**src/rtl/audio_test_pkg.sv**
```systemverilog
// Shared types and constants for the audio test-sample source.
package audio_test_pkg;

  typedef enum logic [1:0] {
    MUTE    = 2'd0,
    SAW     = 2'd1,
    SQUARE  = 2'd2,
    CHAN_ID = 2'd3
  } audio_mode_t;

  // Channel-ID words place (ch+1) in the top nibble: shift = BIT_WIDTH - CHAN_ID_HEADROOM.
  localparam int CHAN_ID_HEADROOM = 4;

endpackage

```
**src/rtl/audio_rate_nco.sv**
```systemverilog
// Fractional NCO: toggles clk_out at exactly 2*RATE per CLK_FREQ_HZ enabled cycles, no drift.
module audio_rate_nco #(
  parameter int CLK_FREQ_HZ = 74250000,
  parameter int RATE        = 48000
) (
  input  logic clk_pixel,
  input  logic reset,
  input  logic enable,
  output logic clk_out,
  output logic rise_tick
);

  if (CLK_FREQ_HZ <= 4 * RATE) begin : g_bad_rate
    $error("audio_rate_nco: CLK_FREQ_HZ must exceed 4*RATE");
  end

  localparam int ACC_W = $clog2(CLK_FREQ_HZ) + 1;
  localparam logic [ACC_W:0] INC = (ACC_W+1)'(2 * RATE);
  localparam logic [ACC_W:0] LIM = (ACC_W+1)'(CLK_FREQ_HZ);

  logic [ACC_W-1:0] acc;
  logic [ACC_W:0]   sum;
  logic             wrap;

  // One extra bit on the sum so the compare never sees a truncated value.
  always_comb begin
    sum       = {1'b0, acc} + INC;
    wrap      = (sum >= LIM);
    rise_tick = enable & wrap & ~clk_out;
  end

  always_ff @(posedge clk_pixel) begin
    if (reset) begin
      acc     <= '0;
      clk_out <= 1'b0;
    end else if (enable) begin
      acc <= wrap ? ACC_W'(sum - LIM) : ACC_W'(sum);
      if (wrap) clk_out <= ~clk_out;
    end
  end

endmodule

```
**src/rtl/audio_test_source.sv**
```systemverilog
// Audio test-sample source: NCO-timed sample strobe plus per-channel mute/saw/square/ID generator.
module audio_test_source
  import audio_test_pkg::*;
#(
  parameter int                   CLK_FREQ_HZ        = 74250000,
  parameter int                   AUDIO_RATE         = 48000,
  parameter int                   BIT_WIDTH          = 16,
  parameter int                   CHANNELS           = 2,
  parameter int                   SQUARE_HALF_PERIOD = 24,
  parameter logic [BIT_WIDTH-1:0] SQUARE_AMP         = 'h4000
) (
  input  logic                                clk_pixel,
  input  logic                                reset,
  input  logic                                enable,
  input  audio_mode_t                         mode,
  input  logic [BIT_WIDTH-1:0]                step,
  output logic                                clk_audio,
  output logic                                sample_valid,
  output logic [CHANNELS-1:0][BIT_WIDTH-1:0]  audio_sample_word,
  output logic [15:0]                         sample_count
);

  if (BIT_WIDTH < 16 || BIT_WIDTH > 24) begin : g_bad_width
    $error("audio_test_source: BIT_WIDTH must be 16..24");
  end
  if (CHANNELS < 1 || CHANNELS > 8) begin : g_bad_chan
    $error("audio_test_source: CHANNELS must be 1..8");
  end
  if (SQUARE_HALF_PERIOD < 1) begin : g_bad_sq
    $error("audio_test_source: SQUARE_HALF_PERIOD must be >= 1");
  end

  localparam int                   SQ_W   = (SQUARE_HALF_PERIOD > 1) ? $clog2(SQUARE_HALF_PERIOD) : 1;
  localparam logic [SQ_W-1:0]      SQ_LST = SQ_W'(SQUARE_HALF_PERIOD - 1);
  localparam logic [BIT_WIDTH-1:0] SQ_NEG = ~SQUARE_AMP + BIT_WIDTH'(1);

  logic            tick;
  logic [SQ_W-1:0] sq_cnt;
  logic            sq_neg;

  audio_rate_nco #(
    .CLK_FREQ_HZ (CLK_FREQ_HZ),
    .RATE        (AUDIO_RATE)
  ) u_nco (
    .clk_pixel (clk_pixel),
    .reset     (reset),
    .enable    (enable),
    .clk_out   (clk_audio),
    .rise_tick (tick)
  );

  always_ff @(posedge clk_pixel) begin
    if (reset) begin
      sample_valid <= 1'b0;
      sample_count <= '0;
    end else begin
      sample_valid <= tick;
      if (tick) sample_count <= sample_count + 16'd1;
    end
  end

  // Square phase only advances on ticks taken in SQUARE mode, so leaving the mode freezes it.
  always_ff @(posedge clk_pixel) begin
    if (reset) begin
      sq_cnt <= '0;
      sq_neg <= 1'b0;
    end else if (tick && mode == SQUARE) begin
      if (sq_cnt == SQ_LST) begin
        sq_cnt <= '0;
        sq_neg <= ~sq_neg;
      end else begin
        sq_cnt <= sq_cnt + SQ_W'(1);
      end
    end
  end

  for (genvar i = 0; i < CHANNELS; i++) begin : g_ch
    localparam logic [BIT_WIDTH-1:0] ID_WORD =
      BIT_WIDTH'(i + 1) << (BIT_WIDTH - CHAN_ID_HEADROOM);

    always_ff @(posedge clk_pixel) begin
      if (reset) begin
        audio_sample_word[i] <= '0;
      end else if (tick) begin
        unique case (mode)
          MUTE:    audio_sample_word[i] <= '0;
          SAW:     audio_sample_word[i] <= (i % 2 == 0) ? audio_sample_word[i] + step
                                                        : audio_sample_word[i] - step;
          SQUARE:  audio_sample_word[i] <= sq_neg ? SQ_NEG : SQUARE_AMP;
          CHAN_ID: audio_sample_word[i] <= ID_WORD;
          default: audio_sample_word[i] <= '0;
        endcase
      end
    end
  end

endmodule

```
**config.mk**
```make
export PLATFORM = ihp-sg13g2
export DESIGN_NAME = audio_test_source
export DESIGN_NICKNAME = d
export VERILOG_FILES = /design/src/rtl/audio_test_pkg.sv /design/src/rtl/audio_rate_nco.sv /design/src/rtl/audio_test_source.sv
export SDC_FILE = /design/constraint.sdc
export NUM_CORES = 1
export LEC_CHECK = 0
export BUFFER_PORTS_ARGS = -buffer_cell sg13g2_buf_1
export CAP_MARGIN = 20
export CORE_MARGIN = 20
export CORE_UTILIZATION = 27
export CTS_BUF_LIST = sg13g2_buf_2 sg13g2_buf_4 sg13g2_buf_8
export DETAILED_ROUTE_END_ITERATION = 12
export GPL_ROUTABILITY_DRIVEN = 1
export GPL_TIMING_DRIVEN = 0
export MAX_ROUTING_LAYER = Metal4
export PLACE_DENSITY = 0.4
export SLEW_MARGIN = 0
export SYNTH_ARGS = -nofsm -noshare
export SYNTH_HDL_FRONTEND = slang
export SYNTH_HIERARCHICAL = 1
export SYNTH_SLANG_ARGS = --single-unit
export TNS_END_PERCENT = 5
```
**constraint.sdc**
```tcl
create_clock -name clk_pixel -period 2.88 [get_ports clk_pixel]
set_input_delay 0.144 -clock clk_pixel [delete_from_list [all_inputs] [get_ports clk_pixel]]
set_output_delay 0.144 -clock clk_pixel [all_outputs]
set_load 0.05 [all_outputs]
```
**Word-level counts from Yosys, hierarchy flattened**

Cells that the tools add are included.

- Add/sub/neg operators: 6
- $mul: 0
- Divide/modulo/power cells: 0
- Magnitude comparators: 1
- Equality and inequality tests: 4
- Shifts and indexed selects: 0
- Multiplexer cells: 5
- Bitwise gates (word level): 4
- Reduce and logical (&&, ||, !) cells: 4

Operators by type and width:

| kind | number |
|---|---|
| 16-bit case mux with 4 select lines | 2 |
| 28-bit by 17-bit adder with 29-bit output (second input constant) | 1 |
| 29-bit by 27-bit greater-or-equal comparator with 1-bit output (second input constant) | 1 |
| 28-bit two-way mux | 1 |
| 28-bit by 27-bit subtractor with 28-bit output (second input constant) | 1 |
| 16-bit by 1-bit adder with 16-bit output (second input constant) | 1 |
| 16-bit adder | 1 |
| 16-bit two-way mux | 1 |
| 16-bit subtractor | 1 |
| 5-bit by 1-bit adder with 5-bit output (second input constant) | 1 |
| 5-bit == test (second input constant) | 1 |
| 5-bit two-way mux | 1 |
| 2-bit == test (second input constant) | 2 |
| 2-bit AND reduction | 2 |
| 1-bit bitwise AND | 2 |
| 2-bit by 1-bit == test with 1-bit output (second input constant) | 1 |
| 2-bit logical NOT | 1 |
| 1-bit inverter | 2 |
| 1-bit logical AND | 1 |

- Register bits after elaboration: 84
- Latch bits: 0
- Memory bits (writable): 0
- Bits in read-only memories: 0
- Bits of input ports: 21
- Output and inout port bits: 50
- Logic and storage cells: 32
- Memories kept: 0

**Depth between registers and ports, before layout**

Gate-level depths: netlist of run 1.

- Depth after elaboration: 6
- Depth in mapped cells: 19
- Gate-level depth less buffers: 16

**Modules after synthesis**

Netlist of run 1, hierarchy kept.

By module, submodules not included:

| module | instances | cells an instance | area an instance (µm²) | seq. area each (µm²) |
|---|---|---|---|---|
| audio_test_source | 1 | 524 | 7,235.0 | 2,694.4 |
| audio_rate_nco | 1 | 203 | 2,966.5 | 1,224.7 |

**Worst setup path before layout of run 1**

OpenSTA, ideal clock, no wires.

- Path kind: flip-flop to flip-flop
- From: register u_nco.acc[15]
- To: register sample_count[15]
- Library setup time: 0.122 ns
- Arrival: 2.440 ns
- Required time: 2.758 ns
- Setup slack: 0.318 ns
- Stages on the path, launching flop included: 20
- Buffers on the path: 3
- Period minus slack after synthesis: 2.562 ns
- Cells stage by stage: dfrbpq_1 nand4_1 a21oi_1 a21oi_2 or2_1 buf_8 nor3_1 buf_4 nand3_1 nor2_1 and3_1 nand3_1 nor2_1 nand3_1 nor2_1 and2_1 buf_1 nand4_1 xor2_1 nor2_1

- Word-level cells in the longest chain between the ends: 4

RTL lines:

| what | RTL line | RTL |
|---|---|---|
| from (decl) | audio_rate_nco.sv:21 | `logic [ACC_W-1:0] acc;` |
| from (signal assigned) | audio_rate_nco.sv:37 | `acc <= wrap ? ACC_W'(sum - LIM) : ACC_W'(sum);` |
| 28-bit by 17-bit adder with 29-bit output | audio_rate_nco.sv:27 | `sum = {1'b0, acc} + INC;` |
| 29-bit by 27-bit greater-or-equal comparator with 1-bit output | audio_rate_nco.sv:28 | `wrap = (sum >= LIM);` |
| 1-bit bitwise AND (2 in a row) | audio_rate_nco.sv:29 | `rise_tick = enable & wrap & ~clk_out;` |
| via tick | audio_test_source.sv:37 | `logic tick;` |
| to (signal assigned) | audio_test_source.sv:58 | `if (tick) sample_count <= sample_count + 16'd1;` |
| to (decl) | audio_test_source.sv:20 | `output logic [15:0] sample_count` |

The timed path passes the listed nets, and every way through them passes these cells.
A chain may end at the register's enable or synchronous reset.

**Worst setup path in the final report of run 1**

- From: register u_nco.acc[17]
- To: register sample_count[15]

Same word-level chain as after synthesis.

==> metrics.md, run 1 <==
| Metric | Value |
|---|---|
| Status | `complete, but fails checks` |
| Failing checks | `max-fanout violations` |
| Final Slew Violations | `0` |
| I/O pins | `between 70 and 80` |
| Worst Path Required | `between 2000 and 3000 ps` |
| Max-fanout violation count | `1` |
| Total leakage power | `1580 nW` |
| Grt total ovfl | `0` |
| Antenna violations before repair | `0` |
| Fin crit share | `0.920` |
| Vias in the first global route | `roughly 5500` |
| Register area | `roughly 3900 sq um` |
| Metal4 Wirelength | `roughly 260 um` |
| Data arrival, critical path | `2760 ps` |
| Flop pwr share | `0.623` |
| Worst-margin pin slew | `450 ps` |
| Overall Global Routing Usage | `0.0824` |
| Sequential-to-total area share from yosys stat | `0.384` |
| Tap Cells | `0` |
| Clk network pwr share | `0.295` |
| Max-slew headroom | `0.821` |
| H-tree depth | `4` |
| Ranking of synthesized cells by area | `dfrbpq_1 (38%), nor2_1 (8.6%), xnor2_1 (6.1%), o21ai_1 (5.2%), a21oi_1 (5.0%)` |
| Placed cell count | `887` |
| Sw Pwr | `between 0.0004 and 0.0005 W` |
| Clock root cell | `buf_8` |
| Total die area | `between 50000 and 60000 sq um` |
| Cell Area, Synth | `between 10000 and 15000 sq um` |
| CP Launch Type | `flip-flop` |
| Cts bufs inserted | `17` |
| Die Ht | `roughly 230 um` |
| PnR worst setup slack | `approximately 230 ps` |
| Buffers on Ports | `between 50 and 60` |
| Synth top area share | `0.384` |
| Crit path time final | `2650 ps` |
| Layout cell share with drive strength beyond 1 | `0.0574` |
| Drt total wl | `around 24000 um` |
| Endpoints failing hold | `0` |
| Vias | `between 5000 and 6000` |
| CTS tree | `built` |
| DRT iter0 DRCs | `about 180` |
| Avg Inst Size Synth | `14.0 sq um` |
| RSZ-0062 raised after global routing | `no` |
| Clock transition at path regs | `about 30 ps` |
| Pin count of the biggest net entering global routing | `17` |
| # clock sinks | `80` |
| Switching fraction of total power | `0.181` |
| Most common cell after layout, fill and taps aside | `nor2_1` |
| Die width | `between 200 and 250 um` |
| Fillers | `~2500` |
| Maximum vdd drop | `6210 uV` |
| Multi-input logic area | `approximately 5600 sq um` |
| Commonest cells after routing, fill and taps aside | `nor2_1 (118), buf_1 (114), tiehi (80)` |
| Row cnt | `50` |
| Power Total | `about 0.0025 W` |
| CP Max Fanout | `7` |
| Flops & latches, synth | `80` |
| Post-DRT Antenna Nets | `0` |
| Placer Congestion | `around 0.62` |
| Setup CP Type | `reg -> reg` |
| Metal2 Wirelength | `between 10000 and 15000 um` |
| Clock Latency Late Sink | `between 200 and 250 ps` |
| Reg2Reg Setup Slack | `approximately 230 ps` |
| Count of final setup violators | `0` |
| Dpl ws | `-248 ps` |
| Wire length per cell | `~26 um` |
| Ys Warns | `4` |
| Synth area leader | `dfrbpq_1` |
| Top layer in use | `Metal4` |
| Synth-to-layout area growth | `15.8%` |
| CTS hold repair buffers | `0` |
| Core ar. | `roughly 37000 sq um` |
| Initial DRT Pass Iterations | `4` |
| Metal3 wire length | `about 12000 um` |
| Post-Synthesis Cells | `roughly 730` |
| Maximum clock path buffer count | `2` |
| N_diodes | `0` |
| HPWL Detailed | `~19000 um` |
| Via/cell ratio | `5.85` |
| P per Cell Area | `211 nW/um^2` |
| Nets | `929` |
| Starting Density | `0.278` |
| # Max-Cap Violations | `0` |
| Global-route wire length before repair | `36800 um` |
| Worst Hold Class | `in -> reg` |
| Kind of end point of the critical path | `flip-flop` |
| P_int | `0.00204 W` |
| Max Fclk | `between 300 and 400 MHz` |
| Fin cells | `~900` |
| Yosys cell types | `41` |
| DRC viols | `0` |
| Combinational share of power | `0.082` |
| Setup Skew | `between 4 and 5 ps` |
-- registers in the layout (all words and copies together), names as in the netlist --
signal	count
sq_neg	1
sample_valid	1
sample_count	16
audio_sample_word	32
u_nco/acc	24
u_nco/clk_out	1
sq_cnt	5
-- area by class of cell --
class,instances,area share
Buffer,44,0.0416
Clock buffer,17,0.0339
Inverter,42,0.0195
Multi-Input combinational cell,559,0.472
Sequential cell,80,0.332
Tie cell,80,0.0491
Timing Repair Buffer,84,0.0516
-- timing repair --
action | 4_1_cts | 5_1_grt
gates cloned | 0 | 0
setup buffers | 1 | 1
gates resized for setup | 2 | 5
setup endpoints to repair | 4 | 3
pin swaps | 2 | 3
-- kinds of logic (layout without fill, tap and decap cells) --
kind of cell | after synthesis | count (layout) | synth area share
buf+inv | 86 | 187 | 0.0699
flops | 80 | 80 | 0.384
xor+xnor | 59 | 59 | 0.0839
simple gates | 322 | 322 | 0.278
mux | 6 | 6 | 0.0107
compound gates | 172 | 172 | 0.172
other cells | 2 | 80 | 0.00142
-- final timing paths --
path,startpoint,endpoint,cells past startpoint
min reg2reg,audio_sample_word[16],audio_sample_word[16],2
max reg2reg,u_nco/acc[17],sample_count[15],19
min,mode[0],audio_sample_word[12],3
max,u_nco/acc[17],sample_count[15],19
-- through the flow --
step	utilization	hold slack, ps	TNS, ps	cell area (sq um)
5_1_grt	0.322	173	0	11800
4_1_cts	0.322	146	0	11800
3_5_place_dp	0.310	319	-599	11400
3_3_place_gp	0.305	316	-626	11200
2_1_floorplan	-	266	0	10800
6_report	0.322	171	0	11800
-- cell usage after synthesis --
master / count
xnor2_1: 43
nor3_2: 1
inv_1: 41
nor2_1: 121
nand3_1: 24
dfrbpq_1: 80
buf_2: 1
nand3b_1: 10
or4_1: 5
nand2_1: 50
inv_2: 1
nor2b_2: 1
a221oi_1: 16
buf_8: 4
nand2b_2: 1
nor2b_1: 11
tiehi: 2
a21oi_2: 1
or3_1: 8
and3_1: 5
nor4_2: 2
and4_1: 3
a21o_2: 1
nand2b_1: 16
nand4_1: 14
or2_1: 7
mux2_1: 6
nor3_1: 23
or2_2: 2
or4_2: 2
nor2_2: 3
a21o_1: 14
a22oi_1: 25
buf_1: 30
o21ai_1: 59
nor4_1: 4
a21oi_1: 56
xor2_1: 16
and2_1: 9
buf_4: 8
buf_16: 1
-- worst max-delay path: stages (launching register included) --
cell	delay [ps]
dfrbpq_1	220
nand4_1	190
a21oi_2	120
a21oi_2	80
or2_1	120
buf_8	90
nor3_2	130
buf_8	130
nand3_1	130
nor2_2	110
and3_1	180
nand3_1	130
nor2_2	110
nand3_1	150
nor2_2	100
and2_1	100
buf_1	100
nand4_1	150
xor2_1	130
nor2_1	60
-- power by group through the flow --
stage | Sequential (W) | Combinational [W] | Clock [W]
6_report | 0.00155 | 0.000205 | 0.000735
5_1_grt | 0.00155 | 0.000231 | 0.000807
4_1_cts | 0.00155 | 0.000205 | 0.000764
3_5_place_dp | 0.00156 | 0.000204 | 0
3_3_place_gp | 0.00156 | 0.000195 | 0
2_1_floorplan | 0.00156 | 0.000151 | 0
-- per-layer routing --
metal	global-route usage	vias to the layer above
Metal5	-	-
Metal4	0	0
Metal3	0.105	64
Metal2	0.135	2396
Metal1	-	2844
Note: power is estimated with default switching activity, not from simulation.
==> inputs of run 2 (changes only) <==
CORE_UTILIZATION = 55   (was 27)
PLACE_DENSITY = 0.74   (was 0.4)
==> run 2 against run 1 <==
Net effect:
- the flow still finishes with violations (max-fanout violations)
- critical path depth is the same
- worst setup slack worse by 15 ps
- sequential share of layout area is 0.061 points higher
- hold slack worse by 120 ps
- core utilization is 33 points higher
- non-clock buffer count increased by 1
- die area is 43% lower
- critical endpoint unchanged
- highest routed layer unchanged
==> metrics.md, run 2 (same netlist as run 1, synthesis figures left out) <==
| Metric | Value |
|---|---|
| Fin cells | `907 (was 906)` |
| DRC viols | `0 (unchanged)` |
| Flop pwr share | `0.629 (was 0.623)` |
| Maximum vdd drop | `3150 uV (was 6210 uV)` |
| Status | `complete, but fails checks (unchanged)` |
| Buffers on Ports | `56 (unchanged)` |
| Combinational share of power | `0.083 (was 0.082)` |
| N_diodes | `0 (unchanged)` |
| Antenna violations before repair | `0 (unchanged)` |
| Initial DRT Pass Iterations | `5 (was 4)` |
| Max-slew headroom | `0.827 (was 0.821)` |
| Die Ht | `176 um (was 234 um)` |
| Nets | `930 (was 929)` |
| Commonest cells after routing, fill and taps aside | `nor2_1 (119), buf_1 (115), tiehi (80) (was nor2_1 (118), buf_1 (114), tiehi (80))` |
| Maximum clock path buffer count | `2 (unchanged)` |
| Clock Latency Late Sink | `330 ps (was 240 ps)` |
| Placer Congestion | `0.636 (was 0.624)` |
| Die width | `176 um (was 234 um)` |
| Core ar. | `18000 sq um (was 36700 sq um)` |
| HPWL Detailed | `17300 um (was 19000 um)` |
| # clock sinks | `80 (unchanged)` |
| CTS tree | `built (unchanged)` |
| Final Slew Violations | `0 (unchanged)` |
| Overall Global Routing Usage | `0.132 (was 0.0824)` |
| Total leakage power | `432 nW (was 1580 nW)` |
| Clock transition at path regs | `30 ps (about the same)` |
| Row cnt | `35 (was 50)` |
| Kind of end point of the critical path | `flip-flop (unchanged)` |
| Cts bufs inserted | `17 (unchanged)` |
| Via/cell ratio | `6.10 (was 5.85)` |
| Failing checks | `max-fanout violations (unchanged)` |
| Crit path time final | `2660 ps (was 2650 ps)` |
| Fin crit share | `0.925 (was 0.920)` |
| Worst Path Required | `3080 ps (was 2990 ps)` |
| Count of final setup violators | `0 (unchanged)` |
| Data arrival, critical path | `2870 ps (was 2760 ps)` |
| Endpoints failing hold | `0 (unchanged)` |
| Clock root cell | `buf_4 (was buf_8)` |
| Vias | `5529 (was 5304)` |
| Multi-input logic area | `5570 sq um (was 5580 sq um)` |
| Pin count of the biggest net entering global routing | `17 (unchanged)` |
| Drt total wl | `21700 um (was 23900 um)` |
| Most common cell after layout, fill and taps aside | `nor2_1 (unchanged)` |
| Global-route wire length before repair | `34400 um (was 36800 um)` |
| Setup Skew | `4.36 ps (was 4.43 ps)` |
| CTS hold repair buffers | `0 (unchanged)` |
| Tap Cells | `0 (unchanged)` |
| Grt total ovfl | `0 (unchanged)` |
| Wire length per cell | `23.9 um (was 26.4 um)` |
| Post-DRT Antenna Nets | `0 (unchanged)` |
| # Max-Cap Violations | `0 (unchanged)` |
| Reg with most FFs | `audio_sample_word (unchanged)` |
| Layout cell share with drive strength beyond 1 | `0.0551 (was 0.0574)` |
| Max-fanout violation count | `1 (unchanged)` |
| Starting Density | `0.568 (was 0.278)` |
| Vias in the first global route | `5440 (was 5519)` |
| Max reg flops | `32 (unchanged)` |
| Switching fraction of total power | `0.179 (was 0.181)` |
| P per Cell Area | `209 nW/um^2 (was 211 nW/um^2)` |
| Worst Hold Class | `in -> reg (unchanged)` |
| Clk network pwr share | `0.288 (was 0.295)` |
| Fillers | `970 (was 2514)` |
| Top Registers | `audio_sample_word x32, u_nco/acc x24, sample_count x16 (unchanged)` |
| I/O pins | `71 (unchanged)` |
| Total die area | `31000 sq um (was 54900 sq um)` |
| Worst-margin pin slew | `435 ps (was 450 ps)` |
| Placed cell count | `887 (unchanged)` |
| Setup CP Type | `reg -> reg (unchanged)` |
| Util after Layout | `0.656 (was 0.322)` |
| Sw Pwr | `0.000440 W (was 0.000451 W)` |
| DRT iter0 DRCs | `428 (was 177)` |
| CP Launch Type | `flip-flop (unchanged)` |
| Register area | `3920 sq um (unchanged)` |
| H-tree depth | `4 (unchanged)` |
| P_int | `0.00203 W (was 0.00204 W)` |
| Max Fclk | `375 MHz (was 378 MHz)` |
| Synth-to-layout area growth | `15.6% (was 15.8%)` |
| CP Max Fanout | `7 (unchanged)` |
## run 2: worst max-delay path, cell delays in order, from the launching register on
cell and delay, ps:
dfrbpq_1 220, nand4_1 170, a21oi_2 120, a21oi_2 80
or2_1 120, buf_8 90, nor3_1 90, buf_4 160
nand3_1 130, nor2_2 110, and3_1 170, nand3_1 140
nor2_2 110, nand3_1 120, nor2_1 110, and2_1 110
buf_1 100, nand4_1 160, xor2_1 140, nor2_1 80
## run 2: cell type report
cell class | instances | share of cell area
buffer | 44 | 0.0409
clock buffer | 17 | 0.0332
inverter | 42 | 0.0195
multi-input combinational | 559 | 0.472
sequential | 80 | 0.333
tie | 80 | 0.0492
timing repair buffer | 85 | 0.0523
## run 2: path summary, 6_finish.rpt
check | from | endpoint | slack (ps) | cells past startpoint
setup reg to reg | u_nco/acc[16] | sample_count[15] | 220 | 19
hold / removal | mode[0] | audio_sample_word[12] | 50 | 3
hold reg to reg | u_nco/acc[27] | u_nco/acc[27] | 320 | 2
setup / recovery | u_nco/acc[16] | sample_count[15] | 220 | 19
## run 2: timing repair
| action | CTS | global route |
|---|---|---|
| pin swaps | 1 | 1 |
| endpoints found under the setup margin | 1 | 4 |
| setup buffers | 1 | 2 |
| gates resized for setup | 0 | 4 |
## run 2: per-layer routing
| layer | track usage | share of wire | routed length [um] | vias to the layer above |
|---|---|---|---|---|
| Metal5 | - | 0 | 0 | - |
| Metal3 | 0.152 | 0.45 | 9760 | 178 |
| Metal2 | 0.237 | 0.51 | 10900 | 2512 |
| Metal4 | 0 | 0.045 | 967 | 0 |
| Metal1 | - | - | - | 2839 |
## run 2: through the flow
| step | cell area [sq um] | total power [W] | hold WS (ps) | setup WS (ps) | setup TNS (ps) |
|---|---|---|---|---|---|
| 2_1_floorplan | 10800 | 0.00171 | 266 | 318 | 0 |
| 3_3_place_gp | 11200 | 0.00175 | 307 | -3.12 | -3.12 |
| 3_5_place_dp | 11400 | 0.00176 | 307 | -71.7 | -71.7 |
| 4_1_cts | 11800 | 0.00248 | 32.3 | 39.7 | 0 |
| 5_1_grt | 11800 | 0.00255 | 32.0 | -16.0 | -16.0 |
| 6_report | 11800 | 0.00247 | 52.4 | 216 | 0 |
## run 2: power by group through the flow
stage                     Combinational (W)  Sequential (W)  Clock (W)
after global placement             0.000184         0.00156          0
after detailed placement           0.000198         0.00157          0
after global routing               0.000223         0.00155   0.000773
after floorplan                    0.000151         0.00156          0
final                              0.000204         0.00155   0.000711
after CTS                          0.000199         0.00155   0.000729
==> inputs of run 3 (changes only) <==
HOLD_SLACK_MARGIN = 0.06   (was unset)
clock period = 2.65 ns   (was 2.88 ns; I/O delays follow)
==> run 3 against run 2 <==
Net effect:
- the flow still finishes with violations (max-fanout violations)
- routed wire length increased by 0.23%
- critical path type unchanged
- register-to-register slack worse by 70 ps
- design area increased by 0.98%
- critical path depth is the same
- largest cell class unchanged
- fmax increased by 6.4%
- die area stayed put
- first-iteration DRC count shrank 0.93%
- clock power increased by 8.6%
- via count increased by 0.56%
- hold slack gained 50 ps
- total power grew 9.0%
==> metrics.md, run 3 (same netlist as run 1, synthesis figures left out) <==
| Metric | Value |
|---|---|
| Bufs and invs on worst path | `3 (unchanged)` |
| Total leakage power | `429 nW (was 432 nW)` |
| Dpl ws | `-302 ps (was -71.7 ps)` |
| Pin count of the biggest net entering global routing | `17 (unchanged)` |
| Most common cell after layout, fill and taps aside | `buf_1 (was nor2_1)` |
| Core ar. | `18000 sq um (unchanged)` |
| Row cnt | `35 (unchanged)` |
| P per Cell Area | `226 nW/um^2 (was 209 nW/um^2)` |
| Via/cell ratio | `6.06 (was 6.10)` |
| Final Hold Slack | `103 ps (was 52.4 ps)` |
| Failing checks | `max-fanout violations (unchanged)` |
| Worst Hold Class | `in -> reg (unchanged)` |
| CP Launch Type | `flip-flop (unchanged)` |
| Drt total wl | `21700 um (about the same)` |
| Clock transition at path regs | `30 ps (about the same)` |
| Overall Global Routing Usage | `0.132 (about the same)` |
| DRC viols | `0 (unchanged)` |
| Antenna violations before repair | `0 (unchanged)` |
| # clock sinks | `80 (unchanged)` |
| Max-slew headroom | `0.830 (was 0.827)` |
| I/O pins | `71 (unchanged)` |
| Status | `complete, but fails checks (unchanged)` |
| Cts bufs inserted | `17 (unchanged)` |
| CP peak stage delay | `220 ps (about the same)` |
| Starting Density | `0.568 (unchanged)` |
| H-tree depth | `4 (unchanged)` |
| Grt total ovfl | `0 (unchanged)` |
| Worst-margin pin slew | `426 ps (was 435 ps)` |
| Nets | `940 (was 930)` |
| N_diodes | `0 (unchanged)` |
| Worst Path Required | `2850 ps (was 3080 ps)` |
| Setup TNS | `0 ps (unchanged)` |
| Max reg flops | `32 (unchanged)` |
| Reg-to-reg startpoint | `u_nco/acc[15] (was u_nco/acc[16])` |
| Setup CP Type | `reg -> reg (unchanged)` |
| Reg2Reg Capture Point | `sample_count[15] (unchanged)` |
| Worst path cell trace | `nand4_1 -> a21oi_2 -> a21oi_2 -> or2_1 -> buf_8 -> nor3_1 -> buf_4 -> nand3_1 -> nor2_2 -> and3_1 -> nand3_1 -> nor2_2 -> nand3_1 -> nor2_2 -> and2_1 -> buf_1 -> nand4_1 -> xor2_1 -> nor2_1 (was nand4_1 -> a21oi_2 -> a21oi_2 -> or2_1 -> buf_8 -> nor3_1 -> buf_4 -> nand3_1 -> nor2_2 -> and3_1 -> nand3_1 -> nor2_2 -> nand3_1 -> nor2_1 -> and2_1 -> buf_1 -> nand4_1 -> xor2_1 -> nor2_1)` |
| Max-fanout violation count | `1 (unchanged)` |
| PnR worst setup slack | `147 ps (was 216 ps)` |
| Crit. path cell count | `19 (unchanged)` |
| Vias in the first global route | `5466 (was 5440)` |
| Layout cell share with drive strength beyond 1 | `0.0632 (was 0.0551)` |
| # Max-Cap Violations | `0 (unchanged)` |
| DRT iter0 DRCs | `424 (was 428)` |
| Max Fclk | `400 MHz (was 375 MHz)` |
| Tap Cells | `0 (unchanged)` |
| Top Registers | `audio_sample_word x32, u_nco/acc x24, sample_count x16 (unchanged)` |
| Die width | `176 um (unchanged)` |
| Total die area | `31000 sq um (unchanged)` |
| Count of final setup violators | `0 (unchanged)` |
| Buffers on Ports | `56 (unchanged)` |
| Synth-to-layout area growth | `16.7% (was 15.6%)` |
| Post-DP Area | `11400 sq um (unchanged)` |
| RSZ-0062 raised after global routing | `yes` |
| Reg with most FFs | `audio_sample_word (unchanged)` |
| Data arrival, critical path | `2710 ps (was 2870 ps)` |
| Placer Congestion | `0.636 (unchanged)` |
| HPWL Detailed | `17300 um (unchanged)` |
| Clock Latency Late Sink | `330 ps (about the same)` |
| Setup Skew | `3.47 ps (was 4.36 ps)` |
| Final Slew Violations | `0 (unchanged)` |
| Crit path time final | `2500 ps (was 2660 ps)` |
| Wire length per cell | `23.7 um (was 23.9 um)` |
| Global-route wire length before repair | `34500 um (was 34400 um)` |
| Slowest stage cell on the critical path | `dfrbpq_2 (was dfrbpq_1)` |
| Delay-heaviest family, CP | `simple AND/OR/NAND/NOR gates (unchanged)` |
| CP Launch Point | `u_nco/acc[15] (was u_nco/acc[16])` |
| Post-DRT Antenna Nets | `0 (unchanged)` |
| Initial DRT Pass Iterations | `5 (unchanged)` |
| Kind of end point of the critical path | `flip-flop (unchanged)` |
| CP Max Fanout | `7 (unchanged)` |
| Vias | `5560 (was 5529)` |
| Fillers | `956 (was 970)` |
| Worst reg2reg path depth | `19 (unchanged)` |
| Reg2Reg Setup Slack | `150 ps (was 220 ps)` |
| Maximum vdd drop | `3420 uV (was 3150 uV)` |
| CTS tree | `built (unchanged)` |
| Cell area after layout | `11900 sq um (was 11800 sq um)` |
| Worst setup endpoint | `sample_count[15] (unchanged)` |
| Fin crit share | `0.944 (was 0.925)` |
| Util after Layout | `0.663 (was 0.656)` |
| Maximum clock path buffer count | `2 (unchanged)` |
| Endpoints failing hold | `0 (unchanged)` |
| Clock root cell | `buf_4 (unchanged)` |
| Commonest cells after routing, fill and taps aside | `buf_1 (119), nor2_1 (118), tiehi (80) (was nor2_1 (119), buf_1 (115), tiehi (80))` |
| Die Ht | `176 um (unchanged)` |
-- run 3: cell type report --
class	count	area, sq um	area share
Multi-Input combinational cell	559	5570	0.468
Timing Repair Buffer	95	722	0.0606
Tie cell	80	581	0.0488
Inverter	42	230	0.0194
Sequential cell	80	3930	0.330
Clock buffer	17	392	0.0329
Buffer	44	483	0.0405
-- run 3: metrics by stage --
step                      total power, W  cells
after global routing             0.00278    917
after CTS                        0.00270    910
final                            0.00269    917
after global placement           0.00190    861
after detailed placement         0.00192    887
after floorplan                  0.00186    805
-- run 3: worst reg2reg max path, stage delays in order, from the launching register on --
cell,delay (ps)
dfrbpq_2,220
nand4_1,160
a21oi_2,120
a21oi_2,80
or2_1,120
buf_8,90
nor3_1,90
buf_4,130
nand3_1,120
nor2_2,90
and3_1,150
nand3_1,130
nor2_2,110
nand3_1,130
nor2_2,80
and2_1,100
buf_1,100
nand4_1,140
xor2_1,140
nor2_1,80
-- run 3: what timing repair did --
action,in CTS,in global routing
hold buffers,3,0
gates resized for setup,4,6
setup buffers,3,7
pin swaps,2,8
endpoints found under the setup margin,4,11
endpoints found under the hold margin,3,0
-- run 3: routing by layer --
metal	GRT usage	wire, um
Metal4	0	916
Metal5	-	0
Metal2	0.238	11100
Metal3	0.152	9740
-- run 3: worst min-delay path by stage --
stage	cells after the start	slack [ps]	start	to
floorplan	2	250	mode[0]	audio_sample_word[12]
global placement	2	310	u_nco/acc[27]	u_nco/acc[27]
detailed placement	2	310	u_nco/acc[27]	u_nco/acc[27]
CTS	4	90	step[9]	audio_sample_word[9]
global route	4	100	step[13]	audio_sample_word[13]
finish	4	100	step[13]	audio_sample_word[13]
-- run 3: power breakdown --
| group | switching, W | internal (W) |
|---|---|---|
| Combinational | 0.000142 | 0.0000872 |
| Clock | 0.000317 | 0.000455 |
| Sequential | 0.0000205 | 0.00167 |
| Total | 0.000480 | 0.00221 |
